--- src/rtl/alu_core_if.sv ---
// Operand/result bundle for alu_core: operands and opcode toward the ALU, registered result and flags back.
interface alu_core_if;
    logic        in_valid;
    logic [31:0] SrcA;
    logic [31:0] SrcB;
    logic [2:0]  ALUControl;
    logic [31:0] ALUResult;
    logic        zero;
    logic        negative;
    logic        carry;
    logic        overflow;
    logic        out_valid;

    modport master (
        output in_valid, SrcA, SrcB, ALUControl,
        input  ALUResult, zero, negative, carry, overflow, out_valid
    );

    modport slave (
        input  in_valid, SrcA, SrcB, ALUControl,
        output ALUResult, zero, negative, carry, overflow, out_valid
    );
endinterface

--- src/rtl/alu_core.sv ---
// 32-bit ALU with registered result and NZCV flags; one-cycle latency.
// Accepts an operation every cycle; no backpressure, idle cycles hold the last result.
module alu_core (
    input  logic   clk,
    input  logic   reset,
    alu_core_if.slave bus
);
    localparam logic [2:0] OP_ADD = 3'b000;
    localparam logic [2:0] OP_SUB = 3'b001;
    localparam logic [2:0] OP_AND = 3'b010;
    localparam logic [2:0] OP_OR  = 3'b011;
    localparam logic [2:0] OP_XOR = 3'b100;
    localparam logic [2:0] OP_SLT = 3'b101;
    localparam logic [2:0] OP_SLL = 3'b110;
    localparam logic [2:0] OP_SRL = 3'b111;

    logic [31:0] a, b, b_op;
    logic [32:0] sum;
    logic        sub_mode;
    logic        add_ov;
    logic [31:0] res_d;
    logic        carry_d;
    logic        ovf_d;

    logic [31:0] result_q;
    logic        zero_q, neg_q, carry_q, ovf_q, vld_q;

    assign a = bus.SrcA;
    assign b = bus.SrcB;

    // SLT shares the subtractor so its sign/overflow come from the same A-B difference.
    always_comb begin
        sub_mode = (bus.ALUControl == OP_SUB) || (bus.ALUControl == OP_SLT);
        b_op     = sub_mode ? ~b : b;
        sum      = {1'b0, a} + {1'b0, b_op} + {32'd0, sub_mode};
        add_ov   = (a[31] == b_op[31]) && (sum[31] != a[31]);
        res_d    = 32'd0;
        carry_d  = 1'b0;
        ovf_d    = 1'b0;
        case (bus.ALUControl)
            OP_ADD, OP_SUB: begin
                res_d   = sum[31:0];
                carry_d = sum[32];
                ovf_d   = add_ov;
            end
            OP_AND:  res_d = a & b;
            OP_OR:   res_d = a | b;
            OP_XOR:  res_d = a ^ b;
            OP_SLT:  res_d = {31'd0, sum[31] ^ add_ov};
            OP_SLL:  res_d = a << b[4:0];
            OP_SRL:  res_d = a >> b[4:0];
            default: res_d = 32'd0;
        endcase
    end

    always_ff @(posedge clk or posedge reset) begin
        if (reset) begin
            result_q <= 32'd0;
            zero_q   <= 1'b1;
            neg_q    <= 1'b0;
            carry_q  <= 1'b0;
            ovf_q    <= 1'b0;
            vld_q    <= 1'b0;
        end else begin
            vld_q <= bus.in_valid;
            if (bus.in_valid) begin
                result_q <= res_d;
                zero_q   <= (res_d == 32'd0);
                neg_q    <= res_d[31];
                carry_q  <= carry_d;
                ovf_q    <= ovf_d;
            end
        end
    end

    assign bus.ALUResult = result_q;
    assign bus.zero      = zero_q;
    assign bus.negative  = neg_q;
    assign bus.carry     = carry_q;
    assign bus.overflow  = ovf_q;
    assign bus.out_valid = vld_q;
endmodule

--- src/flat_wrapper.sv ---
// flat-port wrapper written by rule: the top's interface ports become plain ports
module alu_core_flat 
  (clk, reset, bus_in_valid, bus_SrcA, bus_SrcB, bus_ALUControl, bus_ALUResult, bus_zero, bus_negative, bus_carry, bus_overflow, bus_out_valid);
  alu_core_if bus_i ();
  input  logic clk;
  input  logic reset;
  input wire logic [$bits(bus_i.in_valid)-1:0] bus_in_valid;
  input wire logic [$bits(bus_i.SrcA)-1:0] bus_SrcA;
  input wire logic [$bits(bus_i.SrcB)-1:0] bus_SrcB;
  input wire logic [$bits(bus_i.ALUControl)-1:0] bus_ALUControl;
  output wire logic [$bits(bus_i.ALUResult)-1:0] bus_ALUResult;
  output wire logic [$bits(bus_i.zero)-1:0] bus_zero;
  output wire logic [$bits(bus_i.negative)-1:0] bus_negative;
  output wire logic [$bits(bus_i.carry)-1:0] bus_carry;
  output wire logic [$bits(bus_i.overflow)-1:0] bus_overflow;
  output wire logic [$bits(bus_i.out_valid)-1:0] bus_out_valid;
  assign bus_i.in_valid = bus_in_valid;
  assign bus_i.SrcA = bus_SrcA;
  assign bus_i.SrcB = bus_SrcB;
  assign bus_i.ALUControl = bus_ALUControl;
  assign bus_ALUResult = bus_i.ALUResult;
  assign bus_zero = bus_i.zero;
  assign bus_negative = bus_i.negative;
  assign bus_carry = bus_i.carry;
  assign bus_overflow = bus_i.overflow;
  assign bus_out_valid = bus_i.out_valid;
  alu_core u_core (.clk(clk), .reset(reset), .bus(bus_i));
endmodule
--- config.mk ---
export PLATFORM = asap7
export DESIGN_NAME = alu_core_flat
export DESIGN_NICKNAME = d
export VERILOG_FILES = /design/src/rtl/alu_core_if.sv /design/src/rtl/alu_core.sv /design/src/flat_wrapper.sv
export SDC_FILE = /design/constraint.sdc
export NUM_CORES = 1
export LEC_CHECK = 0
export BUFFER_PORTS_ARGS = -buffer_cell BUFx2_ASAP7_75t_R
export CAP_MARGIN = 20
export CELL_PAD_IN_SITES_DETAIL_PLACEMENT = 0
export CELL_PAD_IN_SITES_GLOBAL_PLACEMENT = 1
export CORE_MARGIN = 2
export CORE_UTILIZATION = 44
export CORNER = TC
export CTS_CLUSTER_DIAMETER = 10
export DETAILED_ROUTE_END_ITERATION = 8
export GPL_TIMING_DRIVEN = 0
export HOLD_SLACK_MARGIN = 10.0
export PLACE_DENSITY = 0.81
export SLEW_MARGIN = 20
export SYNTH_ARGS = -nofsm -noshare
export SYNTH_HDL_FRONTEND = slang
export SYNTH_SLANG_ARGS = --single-unit
export TNS_END_PERCENT = 20
--- constraint.sdc ---
# times in ps, capacitances in fF
create_clock -name clk -period 540 [get_ports clk]
set_input_delay 54 -clock clk [delete_from_list [all_inputs] [get_ports clk]]
set_output_delay 54 -clock clk [all_outputs]
set_load 2 [all_outputs]
==> metrics.txt, run 1 <==
# TYPE chip_impl_metric gauge
chip_impl_metric{name="yosysSeqAreaShare",unit="%"} 7.94
chip_impl_info{name="cts_tree",value="done"} 1
chip_impl_metric{name="yosysWarningCount",unit=""} 1
chip_impl_info{name="ys_dominant_reg_cell",value="DFFASRHQNx1_ASAP7_75t_R"} 1
chip_impl_metric{name="slew_violations",unit=""} 0
chip_impl_metric{name="chipWidth",unit="um"} 23.8
chip_impl_metric{name="count_of_mapped_cells_out_of_synthesis",unit=""} 1542
chip_impl_info{name="beginning_of_the_worst_hold_path",value="bus_in_valid"} 1
chip_impl_metric{name="post_synth_num_cell_types",unit=""} 51
chip_impl_metric{name="route.detailed.vias_per_inst",unit=""} 9.44
chip_impl_metric{name="synthesis_stage_register_bit_count",unit=""} 36
chip_impl_metric{name="coreArea",unit="um2"} 383
chip_impl_info{name="cp-end-kind",value="flop"} 1
chip_impl_metric{name="critical_path.max_fanout",unit=""} 8
chip_impl_metric{name="die_h",unit="um"} 23.8
chip_impl_info{name="layout.cells.most_common",value="BUFx2_ASAP7_75t_R"} 1
chip_impl_metric{name="route.detailed.drc",unit=""} 0
chip_impl_info{name="critPathTopFamily",value="compound AO/OA/AOI/OAI gates"} 1
chip_impl_metric{name="top_level_ports",unit=""} 107
chip_impl_metric{name="cts.sinks",unit=""} 36
chip_impl_metric{name="postRouteAntennaNets",unit=""} 0
chip_impl_metric{name="worst_path_required",unit="ps"} 578
chip_impl_metric{name="layout.nets",unit=""} 1722
chip_impl_info{name="critPathKind",value="primary input to flop"} 1
chip_impl_metric{name="first_iter_violations",unit=""} 535
chip_impl_info{name="cts.root.buffer_cell",value="BUFx4_ASAP7_75t_R"} 1
chip_impl_info{name="hold-path-endpoint",value="u_core.bus.out_valid$_DFF_PP0_"} 1
chip_impl_metric{name="routed_wire_length_per_instance",unit="um"} 3.54
chip_impl_metric{name="report.final.hold_viol_count",unit=""} 0
chip_impl_metric{name="gr-usage-all-layers",unit="%"} 12.8
chip_impl_info{name="r2r_start",value="u_core.bus.ALUResult[9]$_DFFE_PP0P_"} 1
chip_impl_metric{name="ctsHtreeMaxLevel",unit=""} 2
chip_impl_info{name="worstPathCellList",value="BUFx2 -> INVx4 -> BUFx3 -> AND2x4 -> XNOR2x2 -> INVx1 -> FAx1 -> AND3x1 -> OA33x2 -> AO21x2 -> AOI211x1 -> OAI21x1 -> XNOR2x2 -> OA211x2 -> AND5x1 -> AND4x1 -> AO32x2"} 1
chip_impl_metric{name="ir_drop",unit="mV"} 1.54
chip_impl_metric{name="power_total",unit="uW"} 621
chip_impl_metric{name="reg2reg_setup_slack",unit="ps"} 419
chip_impl_metric{name="setup-violations-final",unit=""} 0
chip_impl_metric{name="grt_pass1_wl",unit="um"} 8920
chip_impl_metric{name="initial_utilization",unit="%"} 44.9
chip_impl_metric{name="final_area",unit="um2"} 184
chip_impl_metric{name="fin_tns_setup",unit="ps"} 0
chip_impl_info{name="timing.rr.end",value="u_core.bus.ALUResult[9]$_DFFE_PP0P_"} 1
chip_impl_metric{name="worst_path_largest_cell_delay",unit="ps"} 43
chip_impl_metric{name="grt-ovfl-total",unit=""} 0
chip_impl_info{name="grt_setup_unrepaired",value="false"} 1
chip_impl_metric{name="cts_max_path_buffers",unit=""} 2
chip_impl_metric{name="num_antenna_cells",unit=""} 0
chip_impl_metric{name="place.gp.congestion",unit=""} 0.754
chip_impl_info{name="critical-path-slowest-cell",value="AND5x1_ASAP7_75t_R"} 1
chip_impl_metric{name="final_min_period_over_clock_period",unit="%"} 98.0
chip_impl_metric{name="cp_data_arrival_time",unit="ps"} 567
chip_impl_metric{name="mappedNetlistArea",unit="um2"} 172
chip_impl_metric{name="synthToLayoutAreaGrowth",unit="%"} 6.76
chip_impl_metric{name="tightest_slew",unit="ps"} 150
chip_impl_metric{name="worstPathBufferInverterCount",unit=""} 4
chip_impl_info{name="worst_hold_path_type",value="primary input to flop"} 1
chip_impl_metric{name="detailed_placement_hpwl",unit="um"} 5290
chip_impl_metric{name="grt_pass1_vias",unit=""} 14200
chip_impl_metric{name="highest_attainable_clock_frequency",unit="GHz"} 1.89
chip_impl_info{name="crit_start",value="bus_ALUControl[1]"} 1
chip_impl_metric{name="slew_headroom",unit="%"} 53.2
chip_impl_info{name="critPathLaunchType",value="primary input"} 1
chip_impl_metric{name="portBuffers",unit=""} 67
chip_impl_metric{name="num_vias",unit=""} 16900
chip_impl_metric{name="power_per_cell_area",unit="nW/um2"} 3380
chip_impl_info{name="critical-path-top-cell-by-count",value="XNOR2x2_ASAP7_75t_R"} 1
chip_impl_metric{name="cellLeakagePower",unit="uW"} 0.138
chip_impl_metric{name="die_outline_area",unit="um2"} 565
chip_impl_metric{name="worst_clock_skew",unit="ps"} 0
chip_impl_metric{name="placed_area",unit="um2"} 183
chip_impl_metric{name="clk_latency",unit="ps"} 55
chip_impl_metric{name="grt_max_degree",unit=""} 37
chip_impl_metric{name="cts_inserted_buffers",unit=""} 5
chip_impl_metric{name="finalWirelength",unit="um"} 6350
chip_impl_metric{name="min_delay_path_depth",unit=""} 2
chip_impl_metric{name="max_cap_violations",unit=""} 0
chip_impl_metric{name="syn-mean-instance-area",unit="um2"} 0.111
chip_impl_info{name="most-common-layout-cells",value="191 x BUFx2_ASAP7_75t_R, 132 x AO21x1_ASAP7_75t_R, 125 x OA21x2_ASAP7_75t_R, 113 x INVx1_ASAP7_75t_R, 109 x OA211x2_ASAP7_75t_R"} 1
chip_impl_metric{name="worst_setup_hold_path_clk_slew",unit="ps"} 20
chip_impl_metric{name="finalCriticalPeriod",unit="ps"} 529
chip_impl_metric{name="synth-async-reset-ratio",unit="%"} 100
chip_impl_metric{name="row_count",unit=""} 72
chip_impl_metric{name="fraction_of_layout_instances_using_a_drive_strength_above_1",unit="%"} 48.7
chip_impl_metric{name="first_pass_iters",unit=""} 4
chip_impl_info{name="outcome",value="complete, no violations"} 1
chip_impl_metric{name="finalHoldWorstSlack",unit="ps"} 18.8
chip_impl_metric{name="reg2reg_depth",unit=""} 2
## cell families (layout without fill, tap and decap cells)
family / count (synthesis) / in the layout / share of synthesized area [%]
AO/OA/AOI/OAI: 615 / 615 / 42.7
XOR/XNOR: 123 / 123 / 11.5
adder cells (fa/ha/maj): 38 / 38 / 2.94
buffers and inverters: 278 / 352 / 10.8
flip-flops: 36 / 36 / 7.94
other: 1 / 36 / 0.0254
AND/OR/NAND/NOR: 451 / 451 / 24.2
## stage by stage
stage	util, %	instances	worst slack (ps)
floorplan	-	1577	0.940
global placement	47.7	1788	-118
detailed placement	47.7	1788	-118
CTS	47.9	1795	0.295
global route	47.9	1795	1.90
finish	47.9	1795	10.7
## cell type report
class	count	area, um2
inverters	118	5.35
well taps	144	4.20
clock buffers	7	0.787
plain buffers	156	12.9
flip-flops and latches	36	13.6
multi-input cells	1227	140
repair buffers	71	5.22
fillers	2111	200
tie cells	36	1.57
## state kept, by name (all words and copies together), names as in the netlist
register,flops
u_core.bus.ALUResult,31
u_core.bus.carry,1
u_core.bus.negative,1
u_core.bus.out_valid,1
u_core.bus.overflow,1
u_core.bus.zero,1
## report_power, final
| group | switching (uW) | internal (uW) | leakage (uW) |
|---|---|---|---|
| logic | 261 | 225 | 0.130 |
| registers | 4.44 | 80.1 | 0.00639 |
| clock network | 24.3 | 26.3 | 0.000972 |
## repair_timing
item / 4_1_cts / 5_1_grt
setup buffers: 3 / 0
endpoints found under the setup margin: 5 / 1
hold buffers: 1 / 0
hold endpoints to repair: 1 / 0
resized for setup: 0 / 3
pin swaps: 2 / 1
## synthesized netlist by cell type (11+ instances only)
cell type | count | area (um2)
AO21x1_ASAP7_75t_R | 133 | 11.6
BUFx2_ASAP7_75t_R | 126 | 9.19
OA21x2_ASAP7_75t_R | 125 | 12.8
INVx1_ASAP7_75t_R | 114 | 4.99
OA211x2_ASAP7_75t_R | 109 | 12.7
NAND2x1_ASAP7_75t_R | 99 | 8.66
XNOR2x2_ASAP7_75t_R | 89 | 14.3
AND2x2_ASAP7_75t_R | 77 | 6.74
OR2x2_ASAP7_75t_R | 57 | 4.99
AND3x1_ASAP7_75t_R | 54 | 4.72
OR3x1_ASAP7_75t_R | 47 | 4.11
AND4x1_ASAP7_75t_R | 40 | 4.08
AOI21x1_ASAP7_75t_R | 39 | 4.55
AO221x1_ASAP7_75t_R | 37 | 5.39
MAJx2_ASAP7_75t_R | 37 | 4.86
DFFASRHQNx1_ASAP7_75t_R | 36 | 13.6
NOR2x1_ASAP7_75t_R | 35 | 3.06
AO22x1_ASAP7_75t_R | 34 | 4.46
XOR2x2_ASAP7_75t_R | 34 | 5.45
AOI211x1_ASAP7_75t_R | 26 | 4.55
OAI21x1_ASAP7_75t_R | 24 | 2.80
AO32x1_ASAP7_75t_R | 23 | 2.68
OR4x1_ASAP7_75t_R | 19 | 1.94
BUFx3_ASAP7_75t_R | 18 | 1.57
AOI221x1_ASAP7_75t_R | 15 | 3.06
AOI22x1_ASAP7_75t_R | 12 | 1.75
AO211x2_ASAP7_75t_R | 11 | 2.57
NAND3x1_ASAP7_75t_R | 11 | 1.76
## metal layers
metal  wire length [um]  global-route usage, %  part of all wire [%]  vias up
M4                  963                   4.14                    15      232
M1                    -                      -                     -     5831
M2                 2050                   27.9                    32     9130
M6                    8                 0.0108                  0.13        2
M3                 2930                   25.7                    46     1740
M7                   11                  0.219                  0.17        -
M5                  391                   4.61                   6.2       14
## how the worst max path moves through the flow
stage | endpoint | slack [ps] | cells past startpoint
after floorplan | u_core.bus.zero$_DFFE_PP1P_ | 0.9 | 17
after global placement | u_core.bus.zero$_DFFE_PP1P_ | -118 | 18
after detailed placement | u_core.bus.zero$_DFFE_PP1P_ | -118 | 18
after CTS | u_core.bus.zero$_DFFE_PP1P_ | 0.3 | 15
after global routing | u_core.bus.zero$_DFFE_PP1P_ | 2 | 17
final | u_core.bus.zero$_DFFE_PP1P_ | 11 | 17
## worst register-to-register path, delay by kind of cell (launching register included)
kind	cells	stage delay, ps
flops	1	66
compound gates	1	24
simple gates	1	17
Note: power is estimated with default switching activity, not from simulation.
==> run 2: changes to the inputs <==
--- a/config.mk
+++ b/config.mk
@@ -12,11 +12,12 @@
 export CORE_MARGIN = 2
 export CORE_UTILIZATION = 44
 export CORNER = TC
-export CTS_CLUSTER_DIAMETER = 10
+export CTS_CLUSTER_DIAMETER = 40
 export DETAILED_ROUTE_END_ITERATION = 8
 export GPL_TIMING_DRIVEN = 0
 export HOLD_SLACK_MARGIN = 10.0
 export PLACE_DENSITY = 0.81
+export REMOVE_ABC_BUFFERS = 1
 export SLEW_MARGIN = 20
 export SYNTH_ARGS = -nofsm -noshare
 export SYNTH_HDL_FRONTEND = slang
==> metrics.txt, run 2 (same netlist as run 1, synthesis figures left out) <==
# TYPE chip_impl_metric gauge
chip_impl_metric{name="num_vias",unit=""} 16200
chip_impl_metric{name="finalWirelength",unit="um"} 5660
chip_impl_metric{name="slew_violations",unit=""} 0
chip_impl_metric{name="cellLeakagePower",unit="uW"} 0.139
chip_impl_metric{name="finalCriticalPeriod",unit="ps"} 542
chip_impl_info{name="cts.root.buffer_cell",value="BUFx4_ASAP7_75t_R"} 1
chip_impl_info{name="critPathLaunchType",value="primary input"} 1
chip_impl_metric{name="portBuffers",unit=""} 106
chip_impl_metric{name="cts.sinks",unit=""} 36
chip_impl_info{name="cp-end-kind",value="flop"} 1
chip_impl_metric{name="grt-ovfl-total",unit=""} 0
chip_impl_info{name="worst_hold_path_type",value="primary input to flop"} 1
chip_impl_metric{name="postRouteAntennaNets",unit=""} 0
chip_impl_metric{name="cts_max_path_buffers",unit=""} 2
chip_impl_metric{name="routed_wire_length_per_instance",unit="um"} 3.28
chip_impl_metric{name="clk_latency",unit="ps"} 54
chip_impl_metric{name="numPlacedInstances",unit=""} 1681
chip_impl_metric{name="power_per_cell_area",unit="nW/um2"} 3470
chip_impl_info{name="layout.cells.most_common",value="AO21x1_ASAP7_75t_R"} 1
chip_impl_metric{name="layout.nets",unit=""} 1653
chip_impl_metric{name="highest_attainable_clock_frequency",unit="GHz"} 1.85
chip_impl_metric{name="first_pass_iters",unit=""} 6
chip_impl_metric{name="fraction_of_layout_instances_using_a_drive_strength_above_1",unit="%"} 47.1
chip_impl_metric{name="row_count",unit=""} 72
chip_impl_metric{name="worst_path_required",unit="ps"} 577
chip_impl_metric{name="tightest_slew",unit="ps"} 179
chip_impl_metric{name="first_iter_violations",unit=""} 472
chip_impl_info{name="outcome",value="finished with violations"} 1
chip_impl_metric{name="worst_setup_hold_path_clk_slew",unit="ps"} 21
chip_impl_metric{name="flip_flop_count_of_the_largest_register_all_copies_and_words_added",unit=""} 31
chip_impl_metric{name="final_min_period_over_clock_period",unit="%"} 100
chip_impl_metric{name="synthToLayoutAreaGrowth",unit="%"} 6.05
chip_impl_metric{name="detailed_placement_hpwl",unit="um"} 4130
chip_impl_metric{name="chipWidth",unit="um"} 23.8
chip_impl_info{name="violations",value="negative setup slack"} 1
chip_impl_metric{name="gr-usage-all-layers",unit="%"} 11.2
chip_impl_metric{name="top_level_ports",unit=""} 107
chip_impl_metric{name="route.detailed.vias_per_inst",unit=""} 9.38
chip_impl_metric{name="initial_utilization",unit="%"} 44.9
chip_impl_metric{name="post-route-worst-setup-slack",unit="ps"} -1.60
chip_impl_metric{name="num_antenna_cells",unit=""} 0
chip_impl_metric{name="cts_inserted_buffers",unit=""} 5
chip_impl_metric{name="ctsHtreeMaxLevel",unit=""} 2
chip_impl_metric{name="report.final.hold_viol_count",unit=""} 0
chip_impl_metric{name="slew_headroom",unit="%"} 44.0
chip_impl_metric{name="setup-violations-final",unit=""} 1
chip_impl_info{name="most-common-layout-cells",value="131 x AO21x1_ASAP7_75t_R, 125 x OA21x2_ASAP7_75t_R, 109 x OA211x2_ASAP7_75t_R, 108 x INVx1_ASAP7_75t_R, 101 x BUFx2_ASAP7_75t_R"} 1
chip_impl_metric{name="route.detailed.drc",unit=""} 0
chip_impl_metric{name="cts_hold_buffers",unit=""} 0
chip_impl_metric{name="die_h",unit="um"} 23.8
chip_impl_metric{name="post_layout_nonfiller_instances",unit=""} 1727
chip_impl_metric{name="grt_pass1_vias",unit=""} 13500
chip_impl_metric{name="coreArea",unit="um2"} 383
chip_impl_metric{name="ir_drop",unit="mV"} 1.58
chip_impl_info{name="cts_tree",value="done"} 1
chip_impl_metric{name="place.gp.congestion",unit=""} 0.656
chip_impl_metric{name="die_outline_area",unit="um2"} 565
chip_impl_info{name="critPathKind",value="primary input to flop"} 1
chip_impl_metric{name="grt_max_degree",unit=""} 71
chip_impl_metric{name="preCtsSetupSlack",unit="ps"} -353
chip_impl_metric{name="worst_clock_skew",unit="ps"} 0
chip_impl_metric{name="max_cap_violations",unit=""} 0
chip_impl_metric{name="critical_path.max_fanout",unit=""} 34
chip_impl_metric{name="cp_data_arrival_time",unit="ps"} 579
chip_impl_info{name="grt_setup_unrepaired",value="false"} 1
chip_impl_metric{name="grt_pass1_wl",unit="um"} 8000
run 2: path summary, 6_finish.rpt:
check / startpoint / end / slack (ps) / cells past startpoint
worst max-delay path: bus_ALUControl[0] / u_core.bus.zero$_DFFE_PP1P_ / -2 / 15
worst min-delay path: bus_in_valid / u_core.bus.out_valid$_DFF_PP0_ / 15 / 1
worst max register to register: u_core.bus.ALUResult[8]$_DFFE_PP0P_ / u_core.bus.ALUResult[8]$_DFFE_PP0P_ / 418 / 2
worst min register to register: u_core.bus.ALUResult[5]$_DFFE_PP0P_ / u_core.bus.ALUResult[5]$_DFFE_PP0P_ / 58 / 1
max in group asynchronous: reset / u_core.bus.zero$_DFFE_PP1P_ / 445 / 2
min in group asynchronous: reset / u_core.bus.ALUResult[20]$_DFFE_PP0P_ / 30 / 2
run 2: worst max-delay path, stage by stage:
cell and delay, ps:
BUFx3_ASAP7_75t_R 32, BUFx16f_ASAP7_75t_R 41, CKINVDCx16_ASAP7_75t_R 23, OA21x2_ASAP7_75t_R 31, OR2x2_ASAP7_75t_R 21, AO221x2_ASAP7_75t_R 40
AOI221x1_ASAP7_75t_R 37, BUFx3_ASAP7_75t_R 35, OAI21x1_ASAP7_75t_R 17, XNOR2x2_ASAP7_75t_R 44, AOI21x1_ASAP7_75t_R 23, AND4x1_ASAP7_75t_R 36
AND5x1_ASAP7_75t_R 42, AND4x1_ASAP7_75t_R 30, AO32x2_ASAP7_75t_R 28
run 2: timing repair:
item / in CTS / in global routing
pin swaps: 7 / 18
resized for setup: 41 / 15
setup buffers: 14 / 16
cloned: 5 / 4
endpoints found under the setup margin: 35 / 1
run 2: area by class of cell:
| type | count | area (um2) |
|---|---|---|
| clock buffer | 8 | 1.09 |
| fill | 2115 | 201 |
| timing repair inverter | 3 | 0.292 |
| tie | 36 | 1.57 |
| tap | 144 | 4.20 |
| sequential | 36 | 13.6 |
| multi-input combinational | 1229 | 140 |
| timing repair buffer | 153 | 15.1 |
| inverter | 118 | 6.14 |
run 2: routing by layer:
layer  track usage [%]  up-vias  routed length [um]
M1                   -     5696                   -
M2                25.2     8916                1920
M3                21.9     1424                2640
M4                5.02      149                 914
M5                2.33        6                 187
M6                   0        0                   2
M7                   0        -                   0
run 2: power by group:
group / total (uW) / switching (uW) / leakage [uW] / internal (uW)
clock: 63.4 / 25.1 / 0.00145 / 38.3
sequential: 84.6 / 4.57 / 0.00639 / 80.1
combinational: 484 / 257 / 0.131 / 228
total: 632 / 286 / 0.139 / 346
run 2: through the flow:
stage	TNS [ps]	hold slack (ps)	instance area (um2)	util (%)	total power, uW
floorplan	-358	43.6	160	-	426
global placement	-11557	58.3	172	45.0	538
detailed placement	-8254	58.4	176	45.8	546
CTS	0	31.6	179	46.7	616
global route	0	12.7	182	47.6	650
finish	-1.60	15.3	182	47.6	632
==> run 3: changes to the inputs <==
--- a/config.mk
+++ b/config.mk
@@ -12,10 +12,12 @@
 export CORE_MARGIN = 2
 export CORE_UTILIZATION = 44
 export CORNER = TC
+export CTS_BUF_LIST = BUFx4_ASAP7_75t_R
 export CTS_CLUSTER_DIAMETER = 40
 export DETAILED_ROUTE_END_ITERATION = 8
 export GPL_TIMING_DRIVEN = 0
 export HOLD_SLACK_MARGIN = 10.0
+export MAX_ROUTING_LAYER = M5
 export PLACE_DENSITY = 0.81
 export REMOVE_ABC_BUFFERS = 1
 export SLEW_MARGIN = 20
==> metrics.txt, run 3 (same netlist as run 1, synthesis figures left out) <==
# TYPE chip_impl_metric gauge
chip_impl_metric{name="max_cap_violations",unit=""} 0
chip_impl_metric{name="cellLeakagePower",unit="uW"} 0.139
chip_impl_info{name="critical-path-slowest-cell",value="OAI21x1_ASAP7_75t_R"} 1
chip_impl_metric{name="numPlacedInstances",unit=""} 1681
chip_impl_info{name="worstPathCellList",value="BUFx16f -> INVx8 -> NAND2x2 -> BUFx12f -> OA21x2 -> FAx1 -> AND3x1 -> OA33x2 -> AO21x2 -> AOI211x1 -> OAI21x1 -> XNOR2x2 -> OA211x2 -> AND5x1 -> AND4x1 -> AO32x2"} 1
chip_impl_metric{name="cp_data_arrival_time",unit="ps"} 583
chip_impl_metric{name="clk_latency",unit="ps"} 54
chip_impl_metric{name="finalCriticalPeriod",unit="ps"} 545
chip_impl_metric{name="grt_pass1_vias",unit=""} 13600
chip_impl_metric{name="routed_wire_length_per_instance",unit="um"} 3.27
chip_impl_metric{name="ctsHtreeMaxLevel",unit=""} 2
chip_impl_metric{name="worst_path_largest_cell_delay",unit="ps"} 46
chip_impl_metric{name="portBuffers",unit=""} 106
chip_impl_metric{name="detailed_placement_hpwl",unit="um"} 4130
chip_impl_metric{name="top_level_ports",unit=""} 107
chip_impl_metric{name="grt-ovfl-total",unit=""} 0
chip_impl_metric{name="postRouteAntennaNets",unit=""} 0
chip_impl_metric{name="grt_max_degree",unit=""} 71
chip_impl_metric{name="placed_area",unit="um2"} 176
chip_impl_metric{name="fraction_of_layout_instances_using_a_drive_strength_above_1",unit="%"} 47.3
chip_impl_info{name="crit_start",value="bus_ALUControl[1]"} 1
chip_impl_metric{name="p_sw",unit="uW"} 286
chip_impl_metric{name="worst_path_required",unit="ps"} 577
chip_impl_metric{name="wl_m2",unit="um"} 1920
chip_impl_metric{name="coreArea",unit="um2"} 383
chip_impl_metric{name="wl_m4",unit="um"} 930
chip_impl_metric{name="slew_violations",unit=""} 0
chip_impl_metric{name="chipWidth",unit="um"} 23.8
chip_impl_metric{name="cts_hold_buffers",unit=""} 0
chip_impl_metric{name="post-route-worst-setup-slack",unit="ps"} -5.17
chip_impl_metric{name="final_area",unit="um2"} 182
chip_impl_metric{name="die_outline_area",unit="um2"} 565
chip_impl_info{name="worst_hold_path_type",value="primary input to flop"} 1
chip_impl_metric{name="report.final.hold_viol_count",unit=""} 0
chip_impl_metric{name="preCtsSetupSlack",unit="ps"} -353
chip_impl_metric{name="flip_flop_count_of_the_largest_register_all_copies_and_words_added",unit=""} 31
chip_impl_metric{name="worst_clock_skew",unit="ps"} 0
chip_impl_metric{name="grt_pass1_wl",unit="um"} 8000
chip_impl_metric{name="route.detailed.vias_per_inst",unit=""} 9.27
chip_impl_metric{name="num_antenna_cells",unit=""} 0
chip_impl_metric{name="synthToLayoutAreaGrowth",unit="%"} 5.99
chip_impl_metric{name="post_layout_nonfiller_instances",unit=""} 1730
chip_impl_metric{name="post-route-util",unit="%"} 47.6
chip_impl_metric{name="p_clk_share",unit="%"} 7.1
chip_impl_info{name="most-common-layout-cells",value="131 x AO21x1_ASAP7_75t_R, 125 x OA21x2_ASAP7_75t_R, 109 x OA211x2_ASAP7_75t_R, 108 x INVx1_ASAP7_75t_R, 101 x BUFx2_ASAP7_75t_R"} 1
chip_impl_metric{name="power_per_cell_area",unit="nW/um2"} 3360
chip_impl_metric{name="seqPwrFrac",unit="%"} 13.8
chip_impl_metric{name="highest_attainable_clock_frequency",unit="GHz"} 1.83
chip_impl_metric{name="place.gp.congestion",unit=""} 0.753
chip_impl_info{name="cp-end-kind",value="flop"} 1
chip_impl_info{name="outcome",value="finished with violations"} 1
chip_impl_metric{name="finalWirelength",unit="um"} 5650
chip_impl_metric{name="num_vias",unit=""} 16000
chip_impl_info{name="layout.cells.most_common",value="AO21x1_ASAP7_75t_R"} 1
chip_impl_metric{name="cts.sinks",unit=""} 36
chip_impl_info{name="violations",value="negative setup slack"} 1
chip_impl_metric{name="final_min_period_over_clock_period",unit="%"} 101
chip_impl_info{name="cts.root.buffer_cell",value="BUFx4_ASAP7_75t_R"} 1
chip_impl_metric{name="p_sw_share",unit="%"} 46.7
chip_impl_info{name="critPathKind",value="primary input to flop"} 1
chip_impl_metric{name="row_count",unit=""} 72
chip_impl_metric{name="first_iter_violations",unit=""} 486
chip_impl_metric{name="gr-usage-all-layers",unit="%"} 14.6
chip_impl_info{name="r2r_start",value="u_core.bus.ALUResult[8]$_DFFE_PP0P_"} 1
chip_impl_info{name="cts_tree",value="done"} 1
chip_impl_metric{name="critical_path.max_fanout",unit=""} 16
chip_impl_metric{name="initial_utilization",unit="%"} 44.9
chip_impl_metric{name="cell_internal_pwr",unit="uW"} 326
chip_impl_metric{name="power.share.combinational",unit="%"} 79.1
chip_impl_metric{name="ir_drop",unit="mV"} 1.44
chip_impl_metric{name="layout.nets",unit=""} 1656
chip_impl_metric{name="cts_max_path_buffers",unit=""} 2
chip_impl_metric{name="route.detailed.drc",unit=""} 0
chip_impl_metric{name="tightest_slew",unit="ps"} 181
chip_impl_info{name="beginning_of_the_worst_hold_path",value="bus_in_valid"} 1
chip_impl_metric{name="first_pass_iters",unit=""} 7
chip_impl_metric{name="setup-violations-final",unit=""} 1
chip_impl_metric{name="worst_setup_hold_path_clk_slew",unit="ps"} 21
chip_impl_metric{name="wl_m3",unit="um"} 2590
chip_impl_info{name="critPathLaunchType",value="primary input"} 1
chip_impl_metric{name="cts_inserted_buffers",unit=""} 5
chip_impl_metric{name="die_h",unit="um"} 23.8
chip_impl_metric{name="slew_headroom",unit="%"} 43.3
## run 3: path summary, 6_finish.rpt
kind                                                         to  slack (ps)  depth (start not counted)
max                                 u_core.bus.zero$_DFFE_PP1P_          -5                         16
min                              u_core.bus.out_valid$_DFF_PP0_          15                          1
max reg2reg                 u_core.bus.ALUResult[8]$_DFFE_PP0P_         418                          2
min reg2reg                 u_core.bus.ALUResult[5]$_DFFE_PP0P_          58                          1
max in group asynchronous           u_core.bus.zero$_DFFE_PP1P_         445                          2
min in group asynchronous  u_core.bus.ALUResult[28]$_DFFE_PP0P_          30                          2
## run 3: stage by stage
step	setup TNS (ps)	hold slack, ps	total power (uW)
finish	-5.17	15.3	613
global route	-0.467	12.4	631
floorplan	-358	43.6	426
detailed placement	-8263	58.4	546
CTS	0	31.2	597
global placement	-11565	58.3	538
## run 3: repair_timing
action,in CTS,in global routing
endpoints found under the setup margin,35,1
setup buffers,16,17
pin swaps,7,19
gates resized for setup,40,16
gates cloned,5,4
## run 3: power groups by stage
stage / Sequential (uW) / Combinational, uW / Clock (uW)
after floorplan: 85.9 / 340 / 0
after global placement: 86.4 / 452 / 0
after detailed placement: 86.6 / 459 / 0
after CTS: 84.7 / 468 / 44.0
after global routing: 85.3 / 499 / 46.3
final: 84.6 / 485 / 43.2
## run 3: area by class of cell
cell class	instances	area, um2
fill	2105	201
inverter	118	6.14
timing repair inverter	3	0.292
tap	144	4.20
multi-input combinational	1229	140
clock inverter	3	0.175
clock buffer	5	0.510
tie	36	1.57
timing repair buffer	156	15.4
sequential	36	13.6
## run 3: critical path: cells and delay by family
family          cells  cell delay, ps
simple gates        4             121
compound gates      7             227
buf+inv             3              64
fa+ha+maj           1              34
xor+xnor            1              40
## run 3: metal layers
| metal | global-route usage [%] | share of wire [%] |
|---|---|---|
| M2 | 24.9 | 34 |
| M3 | 21.8 | 46 |
| M4 | 5.36 | 16 |
| M5 | 2.50 | 3.7 |
| M6 | - | 0 |
| M7 | - | 0 |
